--- src/rtl/serial_sub_pkg.sv ---
// Shared definitions for the nibble-serial word subtractor.
// Holds the nibble width, the control state encoding and the WORDW legality check.
package serial_sub_pkg;

   localparam int NIBBLE_W = 4;

   typedef enum logic [1:0] {
      IDLE = 2'd0,
      RUN  = 2'd1,
      DONE = 2'd2
   } state_t;

   // True when w is a whole, non-zero number of nibbles.
   function automatic bit wordw_is_valid(input int w);
      return (w >= NIBBLE_W) && ((w % NIBBLE_W) == 0);
   endfunction

endpackage

--- src/rtl/fourbitsub.sv ---
// Four-bit ripple-borrow subtractor: diff = a - b - bin, bout = borrow out of bit 3.
// Purely combinational; the serial controller registers its results.
module fourbitsub (
   input  logic [3:0] a,
   input  logic [3:0] b,
   input  logic       bin,
   output logic [3:0] diff,
   output logic       bout
);

   logic [4:0] borrow;

   assign borrow[0] = bin;

   for (genvar gi = 0; gi < 4; gi++) begin : g_bit
      logic a_xor_b;
      assign a_xor_b        = a[gi] ^ b[gi];
      assign diff[gi]       = a_xor_b ^ borrow[gi];
      // Borrow when a < b, or when equal and a borrow is already pending.
      assign borrow[gi + 1] = (~a[gi] & b[gi]) | (~a_xor_b & borrow[gi]);
   end

   assign bout = borrow[4];

endmodule

--- src/rtl/serial_word_sub.sv ---
// Multi-cycle word subtractor: A - B - bin, one nibble per clock, LS nibble first.
// Optional build macro SERIAL_SUB_SAT_EN saturates diff at zero when the final borrow is set.
module serial_word_sub
   import serial_sub_pkg::*;
#(
   parameter int WORDW = 16
) (
   input  logic             clk,
   input  logic             rst_n,
   input  logic             in_valid,
   output logic             in_ready,
   input  logic [WORDW-1:0] a,
   input  logic [WORDW-1:0] b,
   input  logic             bin,
   output logic             out_valid,
   input  logic             out_ready,
   output logic [WORDW-1:0] diff,
   output logic             bout
);

   localparam int N  = WORDW / NIBBLE_W;
   localparam int KW = (N > 1) ? $clog2(N) : 1;
   localparam logic [KW-1:0] K_LAST = KW'(N - 1);

`ifdef SERIAL_SUB_SAT_EN
   localparam bit SAT_EN = 1'b1;
`else
   localparam bit SAT_EN = 1'b0;
`endif

   if (!wordw_is_valid(WORDW)) begin : g_bad_wordw
      $error("serial_word_sub: WORDW must be a non-zero multiple of NIBBLE_W");
   end

   state_t              state_reg;
   logic [KW-1:0]       k_reg;
   logic [WORDW-1:0]    a_reg;
   logic [WORDW-1:0]    b_reg;
   logic                borrow_reg;
   logic [WORDW-1:0]    diff_reg;
   logic                bout_reg;

   logic [NIBBLE_W-1:0] a_nib_arr [N];
   logic [NIBBLE_W-1:0] b_nib_arr [N];
   logic [NIBBLE_W-1:0] a_nib;
   logic [NIBBLE_W-1:0] b_nib;
   logic [NIBBLE_W-1:0] nib_diff;
   logic                nib_bout;
   logic [WORDW-1:0]    diff_next;
   logic                last_step;

   // Nibble views of the latched operands and the merged result word.
   for (genvar gi = 0; gi < N; gi++) begin : g_nib
      assign a_nib_arr[gi] = a_reg[gi*NIBBLE_W +: NIBBLE_W];
      assign b_nib_arr[gi] = b_reg[gi*NIBBLE_W +: NIBBLE_W];
      assign diff_next[gi*NIBBLE_W +: NIBBLE_W] =
         (k_reg == KW'(gi)) ? nib_diff : diff_reg[gi*NIBBLE_W +: NIBBLE_W];
   end

   assign a_nib     = a_nib_arr[k_reg];
   assign b_nib     = b_nib_arr[k_reg];
   assign last_step = (k_reg == K_LAST);

   fourbitsub u_nibble (
      .a    (a_nib),
      .b    (b_nib),
      .bin  (borrow_reg),
      .diff (nib_diff),
      .bout (nib_bout)
   );

   always_ff @(posedge clk or negedge rst_n) begin
      if (!rst_n) begin
         state_reg  <= IDLE;
         k_reg      <= '0;
         a_reg      <= '0;
         b_reg      <= '0;
         borrow_reg <= 1'b0;
         diff_reg   <= '0;
         bout_reg   <= 1'b0;
      end else begin
         case (state_reg)
            IDLE: begin
               if (in_valid) begin
                  a_reg      <= a;
                  b_reg      <= b;
                  borrow_reg <= bin;
                  k_reg      <= '0;
                  state_reg  <= RUN;
               end
            end
            RUN: begin
               borrow_reg <= nib_bout;
               if (last_step) begin
                  // Saturation only applies to the fully assembled word.
                  diff_reg  <= (SAT_EN && nib_bout) ? '0 : diff_next;
                  bout_reg  <= nib_bout;
                  k_reg     <= '0;
                  state_reg <= DONE;
               end else begin
                  diff_reg  <= diff_next;
                  k_reg     <= k_reg + KW'(1);
               end
            end
            DONE: begin
               if (out_ready) begin
                  state_reg <= IDLE;
               end
            end
            default: state_reg <= IDLE;
         endcase
      end
   end

   assign in_ready  = (state_reg == IDLE);
   assign out_valid = (state_reg == DONE);
   assign diff      = diff_reg;
   assign bout      = bout_reg;

endmodule

--- config.mk ---
export PLATFORM = ihp-sg13g2
export DESIGN_NAME = serial_word_sub
export DESIGN_NICKNAME = d
export VERILOG_FILES = /design/src/rtl/serial_sub_pkg.sv /design/src/rtl/fourbitsub.sv /design/src/rtl/serial_word_sub.sv
export SDC_FILE = /design/constraint.sdc
export NUM_CORES = 1
export LEC_CHECK = 0
export BUFFER_PORTS_ARGS = -buffer_cell sg13g2_buf_2
export CELL_PAD_IN_SITES_DETAIL_PLACEMENT = 1
export CELL_PAD_IN_SITES_GLOBAL_PLACEMENT = 1
export CORE_ASPECT_RATIO = 0.5
export CORE_MARGIN = 25
export CORE_UTILIZATION = 45
export CTS_CLUSTER_SIZE = 6
export DETAILED_ROUTE_END_ITERATION = 16
export PLACE_DENSITY = 0.85
export SYNTH_ARGS = -nofsm -noshare
export SYNTH_HDL_FRONTEND = slang
export SYNTH_SLANG_ARGS = --single-unit
--- constraint.sdc ---
create_clock -name clk -period 2.1 [get_ports clk]
set_clock_uncertainty 0.15 [all_clocks]
set_input_delay 0.105 -clock clk [delete_from_list [all_inputs] [get_ports clk]]
set_output_delay 0.105 -clock clk [all_outputs]
set_load 0.02 [all_outputs]
Word level (Yosys, flattened, before mapping)
Cells that the tools add are included.
{"block": "totals", "output_inout_bits": 19, "wordCells": 74, "inputBits": 37, "ff_bits": 54}
{"block": "classes", "eq_ne": 8, "n_bitwise": 29, "muxes": 15, "n_reduce_logical": 10, "order_cmp": 1, "addsub": 1}
{"operator": "$bmux W4 S2", "n": 2}
{"operator": "$mux W4", "n": 4}
{"operator": "$reduce_and A2 Y1", "n": 6}
{"operator": "$mux W2", "n": 5}
{"operator": "$and A1 B1 Y1", "n": 8}
{"operator": "$not A1 Y1", "n": 8}
{"operator": "$xor A1 B1 Y1", "n": 8}
{"operator": "$eq A2 B2 Y1 const B", "n": 3}
{"operator": "$pmux W2 S3", "n": 1}
{"operator": "$eq A2 B1 Y1 const B", "n": 2}
{"operator": "$logic_not A2 Y1", "n": 2}
{"operator": "$ne A2 B2 Y1 const B", "n": 2}
{"operator": "$or A1 B1 Y1", "n": 4}
{"operator": "$pmux W2 S2", "n": 1}
{"operator": "$ge A3 B3 Y1 const B", "n": 1}
{"operator": "$not A2 Y3", "n": 1}
{"operator": "$reduce_and A3 Y1", "n": 1}
{"operator": "$add A2 B1 Y2 const B", "n": 1}
{"operator": "$ne A2 B1 Y1 const B", "n": 1}
{"operator": "$pmux W1 S2", "n": 1}
{"operator": "$reduce_bool A2 Y1", "n": 1}
{"operator": "$mux W1", "n": 1}

Longest topological paths before layout
Gate-level depths: netlist of the first run.
{"block": "depth", "ltp_word": 15, "ltp_mapped": 8}

Modules after synthesis
From an unflattened synthesis of the first run, not the netlist that was laid out.
{"block": "hier_totals", "cells_unflattened": 172, "hier_area_um2": 4485.1}
{"mod": "serial_word_sub", "area_per_inst_um2": 4225.7, "instances": 1, "cells_each": 147}
{"mod": "fourbitsub", "area_per_inst_um2": 259.5, "instances": 1, "cells_each": 25}

Worst setup path before layout of the first run
No wires, ideal clock.
{"block": "synth_path", "path_kind": "register -> register", "startpoint": "reg k_reg[0]", "endpoint": "reg diff_reg[15] (netlist: diff[15])", "stages_incl_launch_ff": 8, "t_arrival_ps": 1292, "period_less_slack_ps": 1572, "path_buffers": 1, "required_ps": 1820, "setup_ps": 130, "setup_slack_ps": 528, "path_cell_list": "dfrbpq_1 buf_16 mux4_1 nand2b_1 nand4_1 mux2_1 or4_1 o21ai_1"}
{"block": "synth_between", "elab_chain_cells": 13}
{"element": "start, declared", "line": "serial_word_sub.sv:36", "source": "logic [KW-1:0] k_reg;"}
{"element": "start signal, assigned", "line": "serial_word_sub.sv:102", "source": "k_reg <= k_reg + KW'(1);"}
{"element": "$not A2 Y3 (not written as such)", "line": "serial_word_sub.sv:60, serial_word_sub.sv:61"}
{"element": "$bmux W4 S2 (on tied branches)", "line": "serial_word_sub.sv:60, serial_word_sub.sv:61"}
{"element": "$mux W4 (on tied branches) (2 in series)", "line": "serial_word_sub.sv:60, serial_word_sub.sv:61"}
{"element": "$xor A1 B1 Y1", "line": "fourbitsub.sv:17", "source": "assign a_xor_b = a[gi] ^ b[gi];"}
{"element": "$not A1 Y1", "line": "fourbitsub.sv:20", "source": "assign borrow[gi + 1] = (~a[gi] & b[gi]) | (~a_xor_b & borrow[gi]);"}
{"element": "$and A1 B1 Y1", "line": "fourbitsub.sv:20"}
{"element": "$or A1 B1 Y1", "line": "fourbitsub.sv:20"}
{"element": "$and A1 B1 Y1", "line": "fourbitsub.sv:20"}
{"element": "$or A1 B1 Y1", "line": "fourbitsub.sv:20"}
{"element": "$and A1 B1 Y1", "line": "fourbitsub.sv:20"}
{"element": "$or A1 B1 Y1", "line": "fourbitsub.sv:20"}
{"element": "$xor A1 B1 Y1", "line": "fourbitsub.sv:18", "source": "assign diff[gi] = a_xor_b ^ borrow[gi];"}
{"element": "end signal, assigned", "line": "serial_word_sub.sv:96", "source": "diff_reg <= (SAT_EN && nib_bout) ? '0 : diff_next;"}
{"element": "end signal, assigned", "line": "serial_word_sub.sv:101", "source": "diff_reg <= diff_next;"}
{"element": "end, declared", "line": "serial_word_sub.sv:40", "source": "logic [WORDW-1:0] diff_reg;"}
Several ways; a longest one is shown, not always the timed one. The select of a mux whose other input is x is not followed.
A chain may end at the register's enable or synchronous reset.

Worst setup path in the final report of the first run
{"block": "layout_path", "startpoint": "reg k_reg[0]", "endpoint": "reg diff_reg[3] (netlist: diff[3])"}
The elaborated chain is that of the path after synthesis.

==> results.json, run 1 <==
{
  "synth.yosys.warnings": 1,
  "wl_mm": 10.2,
  "syn_area_sq_mm": 0.00453,
  "placed_area_sq_mm": 0.00503,
  "rsz0062_at_grt": "no",
  "critPathLaunchType": "flip-flop",
  "critPathCaptureType": "flip-flop",
  "antenna_cells": 0,
  "arrival_ns": 1.82,
  "die_h_um": 121,
  "hold_violations": 0,
  "cp_max_fo": 6,
  "syn2layout_area_growth_pct": 28.0,
  "synth_top_flop_cell": "dfrbpq_1",
  "drv_cap": 0,
  "vias": 1838,
  "layout_commonest_cell": "buf_2",
  "grt-ovfl-total": 0,
  "antenna_found_initial": 0,
  "io_pins": 56,
  "synth_area_leaders": "dfrbpq_1, mux2_1, mux4_1",
  "synth_nets": 224,
  "clockRootBuffer": "buf_8",
  "synth_top_area_share_pct": 58.5,
  "num_tap_cells": 0,
  "avgRoutedWirePerCell_um": 34.5,
  "grt_pass1_wl_mm": 15.3,
  "cts_setup_buffers": 0,
  "metal3_length_mm": 4.06,
  "cts.htree.levels": 3,
  "cts_buffer_depth": 2,
  "routed-wl-metal4_um": 237,
  "drtIter0Drc": 81,
  "die_x_um": 192,
  "fin_nets": 331,
  "clkTransAtPathRegs_ns": 0.03,
  "dp_hpwl_mm": 7.13,
  "setup_viol": 0,
  "gp_congestion": 0.503,
  "layout-drive-gt1-share_pct": 22.1,
  "r2r_start": "k_reg[0]",
  "syn_inst": 187,
  "core_area_sq_mm": 0.00960,
  "vias_per_cell": 6.25,
  "slew_headroom_pct": 86.5,
  "run_status": "finished, final reports clean",
  "synth_top_cell_by_area": "dfrbpq_1",
  "grt_pass1_vias": 2057,
  "synth.avg_cell_area_sq_um": 24.2,
  "drt_pre_antenna_iters": 5,
  "fin_setup_tns_ns": 0,
  "numCtsBuffers": 9,
  "rows": 18,
  "r2r_slack_ns": 0.18,
  "wl_metal2_mm": 5.85,
  "ant_nets": 0,
  "layout_common_cells": "buf_2, dfrbpq_1, mux2_1, dlygate4sd3_1",
  "final_cell_area_sq_mm": 0.00579,
  "dieArea_sq_mm": 0.0232,
  "clock_latency_ns": 0.18,
  "fmax_mhz": 519,
  "synth_seq_cells": 54,
  "required_ns": 1.99,
  "cts.sinks": 54,
  "slew_violations": 0,
  "yosysUniqueCellTypes": 24,
  "ys_seq_area_share_pct": 58.5,
  "tritoncts": "built",
  "grt_max_degree": 9,
  "crit_type": "reg -> reg",
  "drv_fanout": 0,
  "worst_pin_slew_ns": 0.338,
  "initial_core_util_pct": 47.1,
  "io_buffers": 55,
  "grt_usage_pct": 6.14,
  "holdCritPathClass": "in -> async",
  "drc": 0,
  "period_needed_ns": 1.92,
  "crit_start": "k_reg[0]",
  "period_share_pct": 91.7
}
-- critical path, cell delays in order (launching register included) --
cell and delay [ns]:
dfrbpq_1 0.34, mux4_1 0.33, nand2b_1 0.10, nand4_1 0.31, mux2_1 0.20, or4_1 0.25, o21ai_1 0.11
-- cells in the mapped netlist, drive strengths merged (2+ instances only) --
library cell and number:
a21oi 2, buf 8, dfrbpq 54, inv 4, mux2 45, mux4 8
nand2 13, nand2b 13, nor2 7, nor2b 4, o21ai 15, or2 2
xnor2 4
-- routing by layer --
metal / part of all wire [%] / track usage [%] / up-vias
Metal5: 0 / 0 / -
Metal4: 2.3 / 0.139 / 0
Metal3: 40 / 8.65 / 34
Metal2: 58 / 16.8 / 875
Metal1: - / - / 929
-- what timing repair did --
action	4_1_cts	5_1_grt
gates resized for setup	0	0
endpoints found under the hold margin	33	0
hold buffers	33	0
setup endpoints to repair	0	0
-- area by class of cell --
| type | count | area (sq um) |
|---|---|---|
| Fill cell | 541 | 3810 |
| Sequential cell | 54 | 2650 |
| Multi-Input combinational cell | 121 | 1750 |
| Timing Repair Buffer | 104 | 1160 |
| Clock buffer | 9 | 212 |
| Inverter | 4 | 21.8 |
| Clock inverter | 2 | 10.9 |
-- final timing paths --
path | endpoint | cells past startpoint
setup / recovery | diff[3] | 6
hold / removal | b_reg[2] | 1
setup reg to reg | diff[3] | 6
hold reg to reg | diff[11] | 2
max in group asynchronous | a_reg[4] | 3
min in group clk | borrow_reg | 4
-- stage by stage --
step	utilization (%)	std cells	worst slack (ns)	hold WS, ns
finish	60.3	294	0.175	0.0299
global route	60.3	294	0.0347	0.0219
floorplan	-	187	0.528	0.0520
CTS	60.3	294	0.216	0.0161
global placement	52.4	250	0.302	0.122
detailed placement	52.4	250	0.232	0.132
-- cells by family after synthesis --
family / share of synthesized area, %
xor+xnor: 1.28
flops: 58.5
buf+inv: 2.97
simple gates: 8.86
mux: 24.8
compound gates: 3.65
Power of run 1 is not shown: default switching activity piles up to over one toggle a cycle in this logic, so the estimate is an artifact.
==> inputs of run 2 (changes only) <==
--- a/config.mk
+++ b/config.mk
@@ -13,7 +13,9 @@
 export CORE_UTILIZATION = 45
 export CTS_CLUSTER_SIZE = 6
 export DETAILED_ROUTE_END_ITERATION = 16
+export HOLD_SLACK_MARGIN = 0.05
 export PLACE_DENSITY = 0.85
 export SYNTH_ARGS = -nofsm -noshare
 export SYNTH_HDL_FRONTEND = slang
+export SYNTH_HIERARCHICAL = 1
 export SYNTH_SLANG_ARGS = --single-unit
==> results.json, run 2 <==
{
  "initial_core_util_pct": 46.9,
  "rsz0062_at_grt": "no",
  "run_status": "finished, final reports clean",
  "n_fill_cell": 540,
  "vias_per_cell": 6.17,
  "ys_seq_area_share_pct": 59.0,
  "cts_resized": 0,
  "path_cells": "mux4_1 > nor2b_1 > o21ai_1 > o21ai_1 > o21ai_1 > o21ai_1 > a22oi_1 > nand2_1",
  "cts.sinks": 54,
  "layout_common_cells": "buf_2, dfrbpq_1, mux2_1, dlygate4sd3_1, buf_1",
  "synth.avg_cell_area_sq_um": 26.1,
  "die_x_um": 191,
  "synth_top_area_share_pct": 59.0,
  "io_buffers": 55,
  "clockRootBuffer": "buf_8",
  "clock_latency_ns": 0.17,
  "period_needed_ns": 1.81,
  "arrival_ns": 1.72,
  "drv_fanout": 0,
  "hold_depth": 4,
  "cpMaxStageDelayCell": "dfrbpq_1",
  "use_metal2_pct": 15.5,
  "hold_end": "borrow_reg",
  "dp_hpwl_mm": 6.85,
  "fmax_mhz": 551,
  "r2r_start": "k_reg[0]",
  "hold_slack_ns": 0.0755,
  "rr_worst_depth": 8,
  "critPathLaunchType": "flip-flop",
  "tritoncts": "built",
  "drv_cap": 0,
  "synth_top_cell_by_area": "dfrbpq_1",
  "ys_top_cells_by_count": "dfrbpq_1, mux2_1, mux4_1",
  "slew_headroom_pct": 86.5,
  "hold_violations": 0,
  "synth_top_flop_cell": "dfrbpq_1",
  "grt_pass1_wl_mm": 14.8,
  "io_pins": 56,
  "gp_congestion": 0.515,
  "crit_type": "reg -> reg",
  "preCtsSetupSlack_ns": 0.352,
  "yosysMostFrequentCell": "dfrbpq_1",
  "layout_commonest_cell": "buf_2",
  "reg2reg_to": "borrow_reg",
  "ant_nets": 0,
  "syn2layout_area_growth_pct": 28.1,
  "slew_violations": 0,
  "dieArea_sq_mm": 0.0231,
  "num_tap_cells": 0,
  "cts_buffer_depth": 2,
  "grt_usage_pct": 5.88,
  "rows": 18,
  "synth.yosys.warnings": 4,
  "grt-busiest-layer": "Metal2",
  "grt_use_metal4_pct": 0.0798,
  "r2r_slack_ns": 0.29,
  "vias": 1714,
  "synth_nets": 209,
  "core_area_sq_mm": 0.00957,
  "numCtsBuffers": 9,
  "synth_area_leaders": "dfrbpq_1, mux2_1, mux4_1",
  "syn_area_sq_mm": 0.00449,
  "antenna_found_initial": 0,
  "period_share_pct": 86.4,
  "layout-drive-gt1-share_pct": 25.5,
  "required_ns": 2.01,
  "min_from": "bin",
  "path_common_cell": "o21ai_1",
  "fin_nets": 315,
  "syn_inst": 172,
  "grt-ovfl-total": 0,
  "post-route-worst-setup-slack_ns": 0.286,
  "worst_pin_slew_ns": 0.337,
  "drtIter0Drc": 122,
  "antenna_cells": 0,
  "grt_pass1_vias": 1944,
  "wl_mm": 9.71,
  "grtUsagemetal3_pct": 8.77,
  "drt_pre_antenna_iters": 4,
  "setup_viol": 0,
  "drc": 0,
  "cts.htree.levels": 3,
  "cpPeakStageDelay_ns": 0.38,
  "avgRoutedWirePerCell_um": 34.9,
  "grt_max_degree": 9,
  "synth_seq_cells": 54,
  "holdCritPathClass": "in -> reg",
  "yosysUniqueCellTypes": 23,
  "fin_setup_tns_ns": 0,
  "clkTransAtPathRegs_ns": 0.03,
  "cp_max_fo": 7,
  "die_h_um": 121,
  "critPathCaptureType": "flip-flop"
}
## run 2: cell count changes in the layout (fill, tap and decap cells not counted), moves of 2 or more
cell and delta:
mux2_1 +2, buf_1 -3, xor2_1 +2, xnor2_1 +2, nand2_1 -8, nand2b_1 -8
or2_1 -2, mux2_2 +2, nor2b_1 +3, o21ai_1 -9
## run 2: critical path: cells and delay by family (launching register included)
family	cells	cell delay (ns)
flip-flops	1	0.38
AO/OA/AOI/OAI	5	0.68
multiplexers	1	0.35
AND/OR/NAND/NOR	2	0.14
## run 2: repair_timing
action,in CTS,in global routing
endpoints found under the hold margin,34,0
hold buffers,34,0
setup endpoints to repair,0,0
setup buffers,0,0
## run 2: cells by family (layout without fill, tap and decap cells)
group,Yosys count,in the layout,synth area share (%)
multiplexers,57,57,26.7
flip-flops,54,54,59.0
AND/OR/NAND/NOR,30,30,6.03
buffers and inverters,12,118,3.40
AO/OA/AOI/OAI,11,11,2.30
XOR/XNOR,8,8,2.59
## run 2: stage by stage
| step | cells | area [sq um] | util, % |
|---|---|---|---|
| after floorplan | 172 | 4490 | - |
| after global placement | 233 | 4970 | 51.9 |
| after detailed placement | 233 | 4970 | 51.9 |
| after CTS | 278 | 5750 | 60.0 |
| after global routing | 278 | 5750 | 60.0 |
| final | 278 | 5750 | 60.0 |
## run 2: per-layer routing
metal	share of wire [%]	wire length [um]
Metal5	0	0
Metal2	56	5470
Metal3	42	4080
Metal4	1.7	166
## run 2: cell type report
type | instances | area (sq um) | share of cell area [%]
Timing Repair Buffer | 104 | 1170 | 20.4
Clock buffer | 9 | 212 | 3.69
Multi-Input combinational cell | 106 | 1690 | 29.4
Clock inverter | 2 | 10.9 | 0.189
Sequential cell | 54 | 2650 | 46.0
Inverter | 3 | 16.3 | 0.284
## run 2: how the worst max path moves through the flow
stage          cells past startpoint  slack (ns)  startpoint    endpoint
2_1_floorplan                      9        0.46    k_reg[0]    diff[11]
3_3_place_gp                       7        0.44    k_reg[0]     diff[3]
3_5_place_dp                       8        0.35    k_reg[0]  borrow_reg
4_1_cts                            8        0.33    k_reg[0]  borrow_reg
5_1_grt                            9        0.18    k_reg[1]  borrow_reg
6_report                           8        0.29    k_reg[0]  borrow_reg
Power of run 2 is left out for the same reason.
==> inputs of run 3 (changes only) <==
--- a/config.mk
+++ b/config.mk
@@ -5,16 +5,17 @@
 export SDC_FILE = /design/constraint.sdc
 export NUM_CORES = 1
 export LEC_CHECK = 0
+export ABC_AREA = 1
 export BUFFER_PORTS_ARGS = -buffer_cell sg13g2_buf_2
 export CELL_PAD_IN_SITES_DETAIL_PLACEMENT = 1
 export CELL_PAD_IN_SITES_GLOBAL_PLACEMENT = 1
 export CORE_ASPECT_RATIO = 0.5
 export CORE_MARGIN = 25
-export CORE_UTILIZATION = 45
+export CORE_UTILIZATION = 43
 export CTS_CLUSTER_SIZE = 6
 export DETAILED_ROUTE_END_ITERATION = 16
 export HOLD_SLACK_MARGIN = 0.05
-export PLACE_DENSITY = 0.85
+export PLACE_DENSITY = 0.86
 export SYNTH_ARGS = -nofsm -noshare
 export SYNTH_HDL_FRONTEND = slang
 export SYNTH_HIERARCHICAL = 1
==> results.json, run 3 <==
{
  "reg2reg_to": "borrow_reg",
  "io_pins": 56,
  "cts_buffer_depth": 2,
  "worst_pin_slew_ns": 0.256,
  "wl_mm": 10.8,
  "dieArea_sq_mm": 0.0242,
  "vias": 2307,
  "cp_max_fo": 5,
  "drc": 0,
  "crit_start": "k_reg[1]",
  "crit_type": "reg -> reg",
  "grt_pass1_vias": 2493,
  "grt_pass1_wl_mm": 16.9,
  "syn_inst": 292,
  "die_h_um": 123,
  "ant_nets": 0,
  "path_cells": "inv_1 > nor2_2 > buf_1 > a21oi_1 > nand2_1 > nor2_2 > o21ai_1 > nand2_1 > nand2_2 > nand2_2 > nand2_2 > nand2_2 > nand2_1 > nand3_1 > nand2_1 > nand2_1 > nand2_1",
  "setup_viol": 0,
  "clock_latency_ns": 0.18,
  "numCtsBuffers": 9,
  "synth.yosys.warnings": 4,
  "period_needed_ns": 1.87,
  "cp_top_family": "simple AND/OR/NAND/NOR gates",
  "rsz0062_at_grt": "no",
  "fmax_mhz": 533,
  "synth_area_leaders": "dfrbpq_1, nand2_1, o21ai_1",
  "crit_cells": 17,
  "io_buffers": 55,
  "clkTransAtPathRegs_ns": 0.03,
  "r2r_slack_ns": 0.23,
  "cts_resized": 0,
  "drtIter0Drc": 154,
  "hold_violations": 0,
  "period_share_pct": 89.3,
  "tritoncts": "built",
  "antenna_found_initial": 0,
  "antenna_cells": 0,
  "grt_max_degree": 9,
  "cpPeakStageDelay_ns": 0.24,
  "syn_area_sq_mm": 0.00462,
  "layout-drive-gt1-share_pct": 19.9,
  "synth_seq_cells": 54,
  "synth_top_cell_by_area": "dfrbpq_1",
  "synth_top_flop_cell": "dfrbpq_1",
  "path_common_cell": "nand2_1",
  "grt_usage_pct": 6.07,
  "vias_per_cell": 5.67,
  "metal3_length_mm": 4.52,
  "cts.htree.levels": 3,
  "cts.sinks": 54,
  "drt_pre_antenna_iters": 4,
  "synth_top_area_share_pct": 57.3,
  "layout_common_cells": "nand2_1, buf_2, dfrbpq_1, o21ai_1, inv_1",
  "critPathLaunchType": "flip-flop",
  "num_tap_cells": 0,
  "vdd_ir_drop_max_mv": 32.7,
  "slew_violations": 0,
  "critPathBufInv": 2,
  "routed-wl-metal4_um": 174,
  "place_inst": 361,
  "dp_hpwl_mm": 7.91,
  "synth_nets": 329,
  "ys_seq_area_share_pct": 57.3,
  "layout_commonest_cell": "nand2_1",
  "holdCritPathClass": "in -> reg",
  "required_ns": 2.01,
  "r2r_start": "k_reg[1]",
  "core_area_sq_mm": 0.00993,
  "p_leak_nw": 246,
  "arrival_ns": 1.78,
  "drv_cap": 0,
  "rows": 18,
  "initial_core_util_pct": 46.5,
  "placed_area_sq_mm": 0.00516,
  "rr_worst_depth": 17,
  "cellPowerDensity_mw_per_mm2": 775,
  "yosysMostFrequentCell": "nand2_1",
  "gp_congestion": 0.517,
  "fin_setup_tns_ns": 0,
  "syn2layout_area_growth_pct": 29.0,
  "yosysUniqueCellTypes": 19,
  "avgRoutedWirePerCell_um": 26.5,
  "critPathCaptureType": "flip-flop",
  "clockRootBuffer": "buf_8",
  "drv_fanout": 0,
  "crit_path_end": "borrow_reg",
  "ys_top_cells_by_count": "nand2_1, dfrbpq_1, o21ai_1",
  "finalNonFillerCells": 407,
  "hold_slack_ns": 0.0722,
  "synth.avg_cell_area_sq_um": 15.8,
  "wl_metal2_mm": 6.06,
  "cpMaxStageDelayCell": "dfrbpq_1",
  "final_cell_area_sq_mm": 0.00596,
  "power.total_mw": 4.62,
  "run_status": "finished, final reports clean",
  "die_x_um": 197,
  "slew_headroom_pct": 89.8,
  "grt-ovfl-total": 0,
  "fin_nets": 444
}
-- run 3: cell count changes in the layout (fill, tap and decap cells not counted), moves of 11 or more --
cell | previous run | this run
nand2_1 | 5 | 73
mux2_1 | 47 | 0
o21ai_1 | 6 | 52
inv_1 | 5 | 46
buf_1 | 12 | 23
-- run 3: logic make-up after synthesis --
logic type	share of synthesized area, %
AND/OR/NAND/NOR	18.9
buffers and inverters	8.21
AO/OA/AOI/OAI	13.7
flip-flops	57.3
XOR/XNOR	1.89
-- run 3: repair_timing --
item / in CTS / in global routing
setup buffers: 0 / 0
hold endpoints to repair: 39 / 0
hold buffers: 35 / 0
-- run 3: final cells by class --
type,instances,area (sq um)
timing repair buffer,113,1240
sequential,54,2650
multi-input combinational,183,1590
fill,668,3970
clock buffer,9,212
clock inverter,2,10.9
inverter,46,258
-- run 3: where the power goes --
group          internal (mW)  switching [mW]
Combinational          0.631            1.14
Clock                  0.318           0.247
Sequential              2.08           0.208
Total                   3.03            1.59
-- run 3: routing by layer --
| layer | GRT usage [%] | up-vias | share of wire [%] |
|---|---|---|---|
| Metal1 | - | 1186 | - |
| Metal2 | 15.7 | 1073 | 56 |
| Metal3 | 9.30 | 44 | 42 |
| Metal4 | 0 | 4 | 1.6 |
| Metal5 | 0 | - | 0.33 |
-- run 3: tightest hold or removal path, cell delays in order --
cell,delay [ns]
buf_2,0.06
nand2_1,0.12
o21ai_1,0.07
-- run 3: worst min-delay path by stage --
stage	slack [ns]	cells past startpoint	start	to
after floorplan	0.05	0	rst_n	a_reg[0]
after global placement	0.13	2	diff[2]	diff[2]
after detailed placement	0.13	2	diff[4]	diff[4]
after CTS	0.07	3	in_valid	a_reg[9]
after global routing	0.09	3	in_valid	a_reg[13]
final	0.07	3	in_valid	a_reg[13]
-- run 3: stage by stage --
stage / setup slack [ns] / util (%)
after floorplan: 0.622 / -
after global placement: 0.460 / 52.0
after detailed placement: 0.315 / 52.0
after CTS: 0.289 / 60.0
after global routing: 0.0779 / 60.0
final: 0.225 / 60.0
Note: power is estimated with default switching activity, not from simulation.
